File: config.mk
export PLATFORM = asap7
export DESIGN_NAME = rr_grant_scheduler_flat
export DESIGN_NICKNAME = d
export VERILOG_FILES = /design/src/rtl/rr_grant_scheduler_if.sv /design/src/rtl/rr_grant_scheduler.sv /design/src/flat_wrapper.sv
export SDC_FILE = /design/constraint.sdc
export NUM_CORES = 1
export LEC_CHECK = 0
export BUFFER_PORTS_ARGS = -buffer_cell BUFx2_ASAP7_75t_R
export CORE_MARGIN = 0.75
export CORE_UTILIZATION = 40
export CORNER = TC
export DETAILED_ROUTE_END_ITERATION = 12
export PLACE_DENSITY = 0.63
export SLEW_MARGIN = 10
export SYNTH_ARGS = -nofsm -noshare
export SYNTH_HDL_FRONTEND = slang
export SYNTH_SLANG_ARGS = --single-unit
File: constraint.sdc
# times in ps, capacitances in fF
create_clock -name clk -period 250 [get_ports clk]
set_input_delay 25 -clock clk [delete_from_list [all_inputs] [get_ports clk]]
set_output_delay 25 -clock clk [all_outputs]
set_load 2 [all_outputs]
File: src/rtl/rr_grant_scheduler_if.sv
// Request/grant/release bundle between requesting engines and the scheduler.
interface rr_grant_scheduler_if #(
    parameter int N_REQ = 4,
    parameter int ID_W  = $clog2(N_REQ)
);
    logic [N_REQ-1:0] req;
    logic [N_REQ-1:0] done;
    logic             rr_mode;
    logic [N_REQ-1:0] grant;
    logic             grant_valid;
    logic [ID_W-1:0]  grant_id;
    logic             timeout;

    modport master (
        output req, done, rr_mode,
        input  grant, grant_valid, grant_id, timeout
    );

    modport slave (
        input  req, done, rr_mode,
        output grant, grant_valid, grant_id, timeout
    );
endinterface

File: src/rtl/rr_grant_scheduler.sv
// Locks one shared resource to a single requester until release or hold timeout,
// with a one-cycle turnaround gap; fixed-priority or round-robin arbitration.
module rr_grant_scheduler #(
    parameter int N_REQ    = 4,
    parameter int MAX_HOLD = 16,
    parameter int ID_W     = $clog2(N_REQ)
) (
    input logic                 clk,
    input logic                 rst_n,
    rr_grant_scheduler_if.slave bus
);

    localparam int HOLD_W = $clog2(MAX_HOLD);

    typedef enum logic [1:0] {
        IDLE  = 2'd0,
        GRANT = 2'd1,
        GAP   = 2'd2
    } state_t;

    state_t             state_q, state_d;
    logic [N_REQ-1:0]   grant_q, grant_d;
    logic               grantValid_q, grantValid_d;
    logic [ID_W-1:0]    grantId_q, grantId_d;
    logic               timeout_q, timeout_d;
    logic [HOLD_W-1:0]  holdCnt_q, holdCnt_d;
    logic [ID_W-1:0]    lastId_q, lastId_d;

    logic               anyReq;
    logic               foundHi;
    logic [ID_W-1:0]    winFixed;
    logic [ID_W-1:0]    winHi;
    logic [ID_W-1:0]    winner;
    logic               ownerRelease;
    logic               holdExpired;

    // Descending scan: the last hit is the lowest index. Round-robin prefers the
    // lowest requester above lastId, otherwise wraps to the lowest overall.
    always_comb begin
        anyReq   = |bus.req;
        foundHi  = 1'b0;
        winFixed = '0;
        winHi    = '0;
        for (int i = N_REQ - 1; i >= 0; i--) begin
            if (bus.req[i]) begin
                winFixed = ID_W'(i);
                if (ID_W'(i) > lastId_q) begin
                    winHi   = ID_W'(i);
                    foundHi = 1'b1;
                end
            end
        end
        winner = (bus.rr_mode && foundHi) ? winHi : winFixed;
    end

    assign ownerRelease = bus.done[grantId_q] || !bus.req[grantId_q];
    assign holdExpired  = (holdCnt_q == HOLD_W'(MAX_HOLD - 1));

    always_comb begin
        state_d      = state_q;
        grant_d      = grant_q;
        grantValid_d = grantValid_q;
        grantId_d    = grantId_q;
        timeout_d    = 1'b0;
        holdCnt_d    = holdCnt_q;
        lastId_d     = lastId_q;

        unique case (state_q)
            IDLE, GAP: begin
                holdCnt_d = '0;
                if (anyReq) begin
                    state_d      = GRANT;
                    grant_d      = {{(N_REQ-1){1'b0}}, 1'b1} << winner;
                    grantValid_d = 1'b1;
                    grantId_d    = winner;
                end else begin
                    state_d      = IDLE;
                    grant_d      = '0;
                    grantValid_d = 1'b0;
                    grantId_d    = '0;
                end
            end
            GRANT: begin
                if (ownerRelease || holdExpired) begin
                    state_d      = GAP;
                    grant_d      = '0;
                    grantValid_d = 1'b0;
                    grantId_d    = '0;
                    lastId_d     = grantId_q;
                    holdCnt_d    = '0;
                    // A release in the expiring cycle is a normal release, not a timeout.
                    timeout_d    = !ownerRelease;
                end else begin
                    holdCnt_d = holdCnt_q + 1'b1;
                end
            end
            default: begin
                state_d      = IDLE;
                grant_d      = '0;
                grantValid_d = 1'b0;
                grantId_d    = '0;
                holdCnt_d    = '0;
            end
        endcase
    end

    always_ff @(posedge clk or negedge rst_n) begin
        if (!rst_n) begin
            state_q      <= IDLE;
            grant_q      <= '0;
            grantValid_q <= 1'b0;
            grantId_q    <= '0;
            timeout_q    <= 1'b0;
            holdCnt_q    <= '0;
            lastId_q     <= ID_W'(N_REQ - 1);
        end else begin
            state_q      <= state_d;
            grant_q      <= grant_d;
            grantValid_q <= grantValid_d;
            grantId_q    <= grantId_d;
            timeout_q    <= timeout_d;
            holdCnt_q    <= holdCnt_d;
            lastId_q     <= lastId_d;
        end
    end

    assign bus.grant       = grant_q;
    assign bus.grant_valid = grantValid_q;
    assign bus.grant_id    = grantId_q;
    assign bus.timeout     = timeout_q;

endmodule

File: src/flat_wrapper.sv
// flat-port wrapper written by rule: the top's interface ports become plain ports
module rr_grant_scheduler_flat 
#(
    parameter int N_REQ    = 4,
    parameter int MAX_HOLD = 16,
    parameter int ID_W     = $clog2(N_REQ)
)
  (clk, rst_n, bus_req, bus_done, bus_rr_mode, bus_grant, bus_grant_valid, bus_grant_id, bus_timeout);
  rr_grant_scheduler_if #(.N_REQ(N_REQ), .ID_W(ID_W)) bus_i ();
  input logic clk;
  input logic rst_n;
  input wire logic [$bits(bus_i.req)-1:0] bus_req;
  input wire logic [$bits(bus_i.done)-1:0] bus_done;
  input wire logic [$bits(bus_i.rr_mode)-1:0] bus_rr_mode;
  output wire logic [$bits(bus_i.grant)-1:0] bus_grant;
  output wire logic [$bits(bus_i.grant_valid)-1:0] bus_grant_valid;
  output wire logic [$bits(bus_i.grant_id)-1:0] bus_grant_id;
  output wire logic [$bits(bus_i.timeout)-1:0] bus_timeout;
  assign bus_i.req = bus_req;
  assign bus_i.done = bus_done;
  assign bus_i.rr_mode = bus_rr_mode;
  assign bus_grant = bus_i.grant;
  assign bus_grant_valid = bus_i.grant_valid;
  assign bus_grant_id = bus_i.grant_id;
  assign bus_timeout = bus_i.timeout;
  rr_grant_scheduler #(.N_REQ(N_REQ), .MAX_HOLD(MAX_HOLD), .ID_W(ID_W)) u_core (.clk(clk), .rst_n(rst_n), .bus(bus_i));
endmodule
Yosys cells after proc, flatten, opt, wreduce, memory -nomap -nowiden

Cells that the tools add are included.

Register bits after elaboration: 16
Output and inout port bits: 8

Mux-type cells: 37
Add/sub/neg operators: 1
Reduce and logical (&&, ||, !) cells: 9
$lt $le $gt $ge: 4
Equal/unequal tests: 4
Shift operators: 1

Operators by type and width:

| kind                | count |
|---|---|
| $mux 2              | 14 |
| $mux 4              | 4 |
| $mux 1              | 13 |
| $pmux 2 s2          | 2 |
| $pmux 4 s2          | 1 |
| $add 4x1->4 const B | 1 |
| $bmux 1 s2          | 2 |
| $eq 4x4->1 const B  | 1 |
| $gt 2x2->1 const A  | 2 |
| $reduce_or 4->1     | 1 |
| $shl 1x2->4 const A | 1 |
| $lt 2x3->1 const B  | 1 |
| $eq 2x1->1 const B  | 1 |
| $eq 2x2->1 const B  | 1 |
| $gt 1x2->1 const A  | 1 |
| $logic_not 1->1     | 2 |
| $logic_not 2->1     | 1 |
| $logic_or 1x1->1    | 2 |
| $ne 2x1->1 const B  | 1 |
| $pmux 1 s2          | 1 |
| $reduce_and 2->1    | 1 |
| $reduce_or 2->1     | 1 |
| $logic_and 1x1->1   | 1 |

Logic depth before layout (Yosys ltp)

Gate-level depths: netlist of run 1.

Depth after elaboration: 12
Depth in mapped cells: 5
Depth with buffers taken out: 5

Least setup slack after synthesis of run 1

OpenSTA, ideal clock, no wires.

Kind: reg-to-reg
Start point: reg u_core.grantId_q[1], in the netlist u_core.bus.grant_id[1]
End point: reg u_core.grant_q[1], in the netlist u_core.bus.grant[1]
Cell stages (with the launch flop): 6
Clock period less this slack: 234.2 ps
Setup slack: 15.8 ps
Path buffers: 0
Data arrival time: 212.5 ps
Setup time: 21.7 ps
Path through: DFFASRHQNx1 -> INVx4 -> AND4x1 -> OR4x2 -> AND3x2 -> AO32x1

Cells in the longest elaborated chain, start to end: 6

Ends and longest elaborated chain:

| item                         | RTL line                  | source |
|---|---|---|
| from (decl)                  | rr_grant_scheduler.sv:24  | `logic [ID_W-1:0] grantId_q, grantId_d;` |
| from (signal assigned)       | rr_grant_scheduler.sv:120 | `grantId_q <= grantId_d;` |
| $bmux 1 s2                   | rr_grant_scheduler.sv:56  | `assign ownerRelease = bus.done[grantId_q] \|\| !bus.req[grantId_q];` |
| $mux 1 (implied by the code) | rr_grant_scheduler.sv:56  |  |
| $logic_not 1->1              | rr_grant_scheduler.sv:56  |  |
| $logic_or 1x1->1 (*)         | rr_grant_scheduler.sv:56  |  |
| $logic_or 1x1->1 (*)         | rr_grant_scheduler.sv:84  | `if (ownerRelease \|\| holdExpired) begin` |
| $ne 2x1->1 (no line) (*)     | n/a                       |  |
| to (signal assigned)         | rr_grant_scheduler.sv:118 | `grant_q <= grant_d;` |
| to (decl)                    | rr_grant_scheduler.sv:22  | `logic [N_REQ-1:0] grant_q, grant_d;` |

Mark *: on every way between the ends. The rest lies on a longest branch, timed or not. The select of a mux whose other input is x is not followed.
A chain may end at the register's enable or synchronous reset.

Worst setup path in the final report of run 1

Start point: reg u_core.grantId_q[1], in the netlist u_core.bus.grant_id[1]
End point: reg u_core.grant_q[3], in the netlist u_core.bus.grant[3]

The elaborated chain is that of the path after synthesis.

==> impl_results.md, run 1 <==
- Yosys warns: 1
- Longest Clk Path Bufs: 2
- Synth Cell Area: 11.6 um^2
- Vias after detailed routing: 920
- Reg-to-reg endpoint: u_core.bus.grant[3]$_DFFE_PN0P_
- I/O Buffers: 18
- Post-layout nets: 139
- Clock Latency Late Sink: 43 ps
- Routability cong.: 0.530
- GRT Overall Usage: 0.0646
- Detailed Route Iter0 Violations: 26
- Period utilization: 0.966
- M3 WL: 102 um
- Most frequent cells in the layout: BUFx2 (25), INVx1 (15), DFFASRHQNx1 (15), TIEHIx1 (15), BUFx3 (7)
- Share of the synthesized area in the top cell type: 0.491
- FMAX: 4.14 GHz
- Hold Crit Class: input port to async pin
- DRT Wirelength: 220 um
- Slowest stage delay, CP: 80 ps
- Worst slack at placement: 5.47 ps
- Vias per cell: 5.58
- M4 wire len: 19 um
- Req. time, crit path: 291 ps
- Worst setup margin: 8.48 ps
- Worst slew margin: 0.809
- Std-Cell Core Area: 27.4 um^2
- Crit. End Element: register
- Leak: 10.3 nW
- RSZ-0062 raised after global routing: false
- Worst-case reg-to-reg path depth: 5
- Worst-margin pin slew: 61.2 ps
- Critical Path Sink: u_core.bus.grant[3]$_DFFE_PN0P_
- Setup TNS: 0 ps
- Family with the most delay on the worst path: simple AND/OR/NAND/NOR gates
- Buf/Inv on CP: 1
- Number of H-tree levels: 1
- Clk root buf: BUFx2
- Drt first pass iters: 2
- Antenna Nets Post-Route: 0
- Kind of critical path: register to register
- Layout fillers: 157
- Starting density of the core: 0.423
- Syn avg cell area: 0.145 um^2
- CP startpoint: u_core.bus.grant_id[1]$_DFFE_PN0P_
- Chip Height: 6.88 um
- Post-DP HPWL: 179 um
- CP Cell Sequence: INVx4, AND4x1, OR4x2, AND3x4, AO32x1
- Worst EP arrival: 283 ps
- Grt total ovfl: 0
- Slowest cell on crit path: DFFASRHQNx1
- FF-to-FF Start: u_core.bus.grant_id[1]$_DFFE_PN0P_
- DRT M2 WL: 88 um
- Worst path depth: 5
- Max-cap violations: 0
- Largest net degree at the start of global routing: 14
- Worst-path maximum fanout: 7
- Tmin final: 242 ps
- IO Pins: 19
- Routed wire length per instance: 1.33 um
- Highest ir drop seen on vdd: 0.00821 V
- Status: complete, no violations
- Startpoint Class: register
- Synth Register Bits: 15
- Most common cell after layout, fill and taps aside: BUFx2
- Row cnt: 19
- Drt drc: 0
- Yosys top cell by area: DFFASRHQNx1
- Clock-pin slew on the worst setup and hold paths: 27 ps
- Syn Inst Count: 80
- P per Cell Area: 19700 nW/um^2
- Final setup violation count: 0
- Die X: 6.88 um
- # diodes: 0
- CTS tree: done
- Clock skew: 3.78 ps
- Share of cells above drive strength 1: 0.362
- Top cells by area, synth: DFFASRHQNx1 (49%), INVx1 (5.7%), AND4x1 (4.4%)
- Global-route wire length before repair: 397 um
- Vias in the first global route: 934
- Sequential area share after synthesis: 0.491
- Die area: 47.4 um^2
- Layout area overhead: 38.5%
- Synth cell types: 25
- Worst R2R Setup Slack: 8 ps
- Clk sinks: 15
- CTS buffer count: 3
- Final hold violations: 0
- Max Slew Vio Count: 0
-- per-layer routing --
metal | share of wire | vias up | global-route usage
M7 | 0 | - | 0
M6 | 0 | 0 | 0
M5 | 0.041 | 0 | 0.0268
M2 | 0.40 | 499 | 0.144
M1 | - | 355 | -
M3 | 0.46 | 52 | 0.126
M4 | 0.086 | 14 | 0.0216
-- state kept, by name, summed over array words and instances, names as in the netlist --
name / flops
u_core.bus.grant: 4
u_core.lastId_q: 2
u_core.holdCnt_q: 4
u_core.state_q: 2
u_core.bus.grant_id: 2
u_core.bus.timeout: 1
-- kinds of logic after synthesis --
family	after synthesis	synth area share
compound gates	20	0.208
xor+xnor	1	0.0138
buf+inv	17	0.0704
flops	15	0.491
other cells	1	0.00377
simple gates	26	0.214
-- how the worst min path moves through the flow --
stage / slack (ps) / cells after the start / endpoint / start
after floorplan: -2 / 0 / u_core.lastId_q[0]$_DFFE_PN1P_ / rst_n
after global routing: 17 / 4 / u_core.lastId_q[1]$_DFFE_PN1P_ / rst_n
after detailed placement: 35 / 1 / u_core.bus.grant[1]$_DFFE_PN0P_ / rst_n
after global placement: 35 / 1 / u_core.bus.grant[3]$_DFFE_PN0P_ / rst_n
after CTS: 1 / 3 / u_core.lastId_q[1]$_DFFE_PN1P_ / rst_n
final: 16 / 4 / u_core.lastId_q[0]$_DFFE_PN1P_ / rst_n
-- cell usage after synthesis --
master,instances
AO32x1,4
OR2x2,2
NOR2x1,3
INVx3,1
AOI211x1,2
AOI21x1,4
OAI22x1,2
AND3x1,3
OAI21x1,2
AO21x1,4
OR4x1,1
OA211x2,1
OR4x2,1
AND4x1,5
DFFASRHQNx1,15
INVx4,1
AND3x2,1
TIEHIx1,1
INVx1,15
AND2x2,5
NAND3x1,1
OR3x1,2
NAND2x1,2
AO22x1,1
XOR2x2,1
-- what timing repair did --
item / CTS / global route
hold buffers: 3 / 1
gates resized for setup: 0 / 1
endpoints found under the hold margin: 15 / 2
setup endpoints to repair: 0 / 7
setup buffers: 0 / 3
-- cell type report --
cell class	count	area (um^2)	share of cell area
clock buffers	4	0.423	0.0263
inverters	17	0.816	0.0509
multi-input cells	47	5.15	0.321
flip-flops and latches	15	5.69	0.354
well taps	38	1.11	0.0690
tie cells	15	0.656	0.0409
repair buffers	29	2.22	0.138
-- where the power goes --
part	internal (mW)	switching (mW)	leakage [nW]	total [mW]
sequential	0.0883	0.0214	2.33	0.110
clock	0.0290	0.0230	0.512	0.0521
combinational	0.0738	0.0806	7.50	0.154
total	0.191	0.125	10.3	0.316
-- through the flow --
stage          instances  utilization  hold slack, ps  cell area, um^2  power (mW)
6_report             165        0.585            16.4             16.1       0.316
5_1_grt              165        0.585            16.6             16.1       0.331
4_1_cts              161        0.569            1.08             15.6       0.306
3_5_place_dp         154        0.546            35.2             15.0       0.254
3_3_place_gp         154        0.546            34.7             15.0       0.253
2_1_floorplan         94            -           -1.67             12.2       0.211
-- worst min-delay path: stages --
cell   delay [ps]
BUFx2          13
BUFx2          15
BUFx2          15
BUFx2          21
Note: power is estimated with default switching activity, not from simulation.
==> inputs of run 2 (changes only) <==
--- a/config.mk
+++ b/config.mk
@@ -5,12 +5,13 @@
 export SDC_FILE = /design/constraint.sdc
 export NUM_CORES = 1
 export LEC_CHECK = 0
+export ABC_AREA = 1
 export BUFFER_PORTS_ARGS = -buffer_cell BUFx2_ASAP7_75t_R
 export CORE_MARGIN = 0.75
 export CORE_UTILIZATION = 40
 export CORNER = TC
 export DETAILED_ROUTE_END_ITERATION = 12
-export PLACE_DENSITY = 0.63
+export PLACE_DENSITY = 0.62
 export SLEW_MARGIN = 10
 export SYNTH_ARGS = -nofsm -noshare
 export SYNTH_HDL_FRONTEND = slang
==> run 2 against run 1 <==
Against the previous run: synthesized cell count grew 28%; combinational power grew 42%; final cell count grew 13%; area after synthesis grew 22%; largest power group unchanged; clock power shrank 27%; via count grew 3.6%; non-clock buffer count shrank 4; sequential power grew 6%; worst hold slack lost 14 ps; utilization shrank 4.1 points.
==> impl_results.md, run 2 <==
- GRT Overall Usage: 0.0584 (-0.00619)
- Largest net degree at the start of global routing: 14 (unchanged)
- Grt total ovfl: 0 (unchanged)
- Worst-path maximum fanout: 4 (-3)
- Buf/Inv on CP: 2 (+1)
- P per Cell Area: 20600 nW/um^2 (+4.4%)
- Starting density of the core: 0.423 (about the same)
- Multi-input gate area: 7.36 um^2 (+43%)
- Routed wire length per instance: 1.26 um (-5.3%)
- Die area: 55.4 um^2 (+17%)
- Max-cap violations: 0 (unchanged)
- Drt first pass iters: 2 (unchanged)
- Drt drc: 0 (unchanged)
- Req. time, crit path: 276 ps (-16 ps)
- Highest ir drop seen on vdd: 0.0125 V (+53%)
- Clock Latency Late Sink: 43 ps (about the same)
- Leak: 11.3 nW (+9.5%)
- Routability cong.: 0.481 (-9.3%)
- Longest Clk Path Bufs: 2 (unchanged)
- Share of the synthesized area in the top cell type: 0.403 (-0.0877)
- Top_reg_cell synth: DFFASRHQNx1
- Syn avg cell area: 0.138 um^2 (-4.5%)
- Slowest cell on crit path: DFFASRHQNx1
- Vias per cell: 5.10 (-8.6%)
- Final setup violation count: 0 (unchanged)
- Async set or reset register ratio after synthesis: 1.00 (unchanged)
- Yosys warns: 1 (unchanged)
- DRT Wirelength: 236 um (+7.3%)
- Crit. End Element: register
- Top cells by count, synth: INVx1 (18), DFFASRHQNx1 (15), NOR2x1 (14)
- Slowest stage delay, CP: 83 ps (+3 ps)
- Chip Height: 7.44 um (+8.1%)
- Synth Register Bits: 15 (unchanged)
- Most frequent cell after synthesis: INVx1
- Synth cell types: 22 (-12%)
- Vias in the first global route: 1008 (+7.9%)
- Yosys top cell by area: DFFASRHQNx1
- Post-DP HPWL: 193 um (+7.9%)
- FF/Latch Area: 5.69 um^2 (unchanged)
- Hold Crit Class: input port to async pin
- Worst-case reg-to-reg path depth: 7 (+2)
- Post-layout nets: 157 (+13%)
- Top cells by area, synth: DFFASRHQNx1 (40%), OAI21x1 (9.9%), NOR2x1 (8.7%)
- Finished layout cell area: 18.2 um^2 (+13%)
- Period utilization: 0.952 (-0.0138)
- Vias after detailed routing: 953 (+3.6%)
- CTS tree: done
- Clk root buf: BUFx2
- Worst path depth: 7 (+2)
- # diodes: 0 (unchanged)
- CP Cell Sequence: NAND2x1, NOR2x1, INVx1, OAI21x1, INVx1, NAND3x1, NAND2x1
- I/O Buffers: 18 (unchanged)
- Tmin final: 238 ps (-3.45 ps)
- Syn Inst Count: 102 (+28%)
- FMAX: 4.20 GHz (+1.5%)
- Worst slew margin: 0.818 (+0.00879)
- Final hold violations: 0 (unchanged)
- Detailed Route Iter0 Violations: 24 (-7.7%)
- Synth Cell Area: 14.1 um^2 (+22%)
- Final Util: 0.545 (-0.0405)
- Sequential area share after synthesis: 0.403 (-0.0877)
- Row cnt: 21 (+2)
- Clk sinks: 15 (unchanged)
- Antenna Nets Post-Route: 0 (unchanged)
- Clock-pin slew on the worst setup and hold paths: 26 ps (about the same)
- Std-Cell Core Area: 33.4 um^2 (+22%)
- RSZ-0062 raised after global routing: false
- Clock skew: 3.15 ps (-0.623 ps)
- Kind of critical path: register to register
- Startpoint Class: register
- Worst EP arrival: 264 ps (-19 ps)
- Die X: 7.44 um (+8.1%)
- Most common cell after layout, fill and taps aside: BUFx2
- Hold_ws: 2.62 ps (-13.8 ps)
- Setup TNS: 0 ps (unchanged)
- Dpl cell area: 17.4 um^2 (+16%)
- IO Pins: 19 (unchanged)
- Most frequent cells in the layout: BUFx2 (25), INVx1 (18), DFFASRHQNx1 (15), TIEHIx1 (15), NOR2x1 (14)
- Max Slew Vio Count: 0 (unchanged)
- Family with the most delay on the worst path: flip-flops
- Layout fillers: 189 (+20%)
- Worst-margin pin slew: 58.4 ps (-2.81 ps)
- CTS buffer count: 3 (unchanged)
- Number of H-tree levels: 1 (unchanged)
- Status: complete, no violations
- Layout area overhead: 28.8%
- Share of cells above drive strength 1: 0.297 (-0.0657)
- Global-route wire length before repair: 425 um (+7.1%)
==> run 2: kinds of logic after synthesis <==
group | after synthesis | share of synthesized area
flip-flops | 15 | 0.403
XOR/XNOR | 1 | 0.0114
buffers and inverters | 22 | 0.0826
AO/OA/AOI/OAI | 22 | 0.183
AND/OR/NAND/NOR | 41 | 0.317
other | 1 | 0.00310
==> run 2: path summary, 6_finish.rpt <==
check,startpoint,end,slack [ps]
hold reg to reg,u_core.bus.grant[3]$_DFFE_PN0P_,u_core.bus.grant[3]$_DFFE_PN0P_,55
min in group clk,bus_req[2],u_core.state_q[0]$_DFFE_PN0P_,27
hold / removal,rst_n,u_core.lastId_q[0]$_DFFE_PN1P_,3
max in group asynchronous,rst_n,u_core.bus.grant_id[0]$_DFFE_PN0P_,192
setup reg to reg,u_core.lastId_q[1]$_DFFE_PN1P_,u_core.bus.grant[2]$_DFFE_PN0P_,12
setup / recovery,u_core.lastId_q[1]$_DFFE_PN1P_,u_core.bus.grant[2]$_DFFE_PN0P_,12
==> run 2: per-stage QoR <==
step | setup WS [ps] | total power [mW] | std cells
after floorplan | 16.7 | 0.287 | 116
after global placement | 7.29 | 0.327 | 178
after detailed placement | 5.36 | 0.329 | 178
after CTS | 6.07 | 0.368 | 185
after global routing | 0.554 | 0.393 | 187
final | 11.9 | 0.374 | 187
==> run 2: per-layer routing <==
metal	up-vias	wire, um	global-route usage
M6	0	0	0
M2	521	95	0.132
M7	-	0	0
M1	387	-	-
M5	0	8	0.0177
M3	32	119	0.115
M4	13	14	0.0220
==> run 2: worst reg2reg max path: cells and delay by family (launching register included) <==
kind,cells,stage delay (ps)
compound gates,1,26
buf+inv,2,40
flops,1,83
simple gates,4,72
==> run 2: where the power goes <==
part / total [mW] / leakage (nW) / switching [mW] / internal (mW)
logic: 0.219 / 8.71 / 0.136 / 0.0824
registers: 0.117 / 2.35 / 0.0228 / 0.0941
clock network: 0.0381 / 0.273 / 0.0219 / 0.0163
total: 0.374 / 11.3 / 0.181 / 0.193
==> run 2: timing repair <==
item / 4_1_cts / 5_1_grt
endpoints found under the hold margin: 15 / 0
resized for setup: 0 / 1
setup buffers: 0 / 1
hold buffers: 3 / 0
setup endpoints to repair: 0 / 9
==> run 2: area by class of cell <==
type | instances | share of cell area
multi-input cells | 65 | 0.405
flip-flops and latches | 15 | 0.313
repair buffers | 25 | 0.107
well taps | 42 | 0.0674
inverters | 21 | 0.0561
tie cells | 15 | 0.0361
clock buffers | 4 | 0.0160
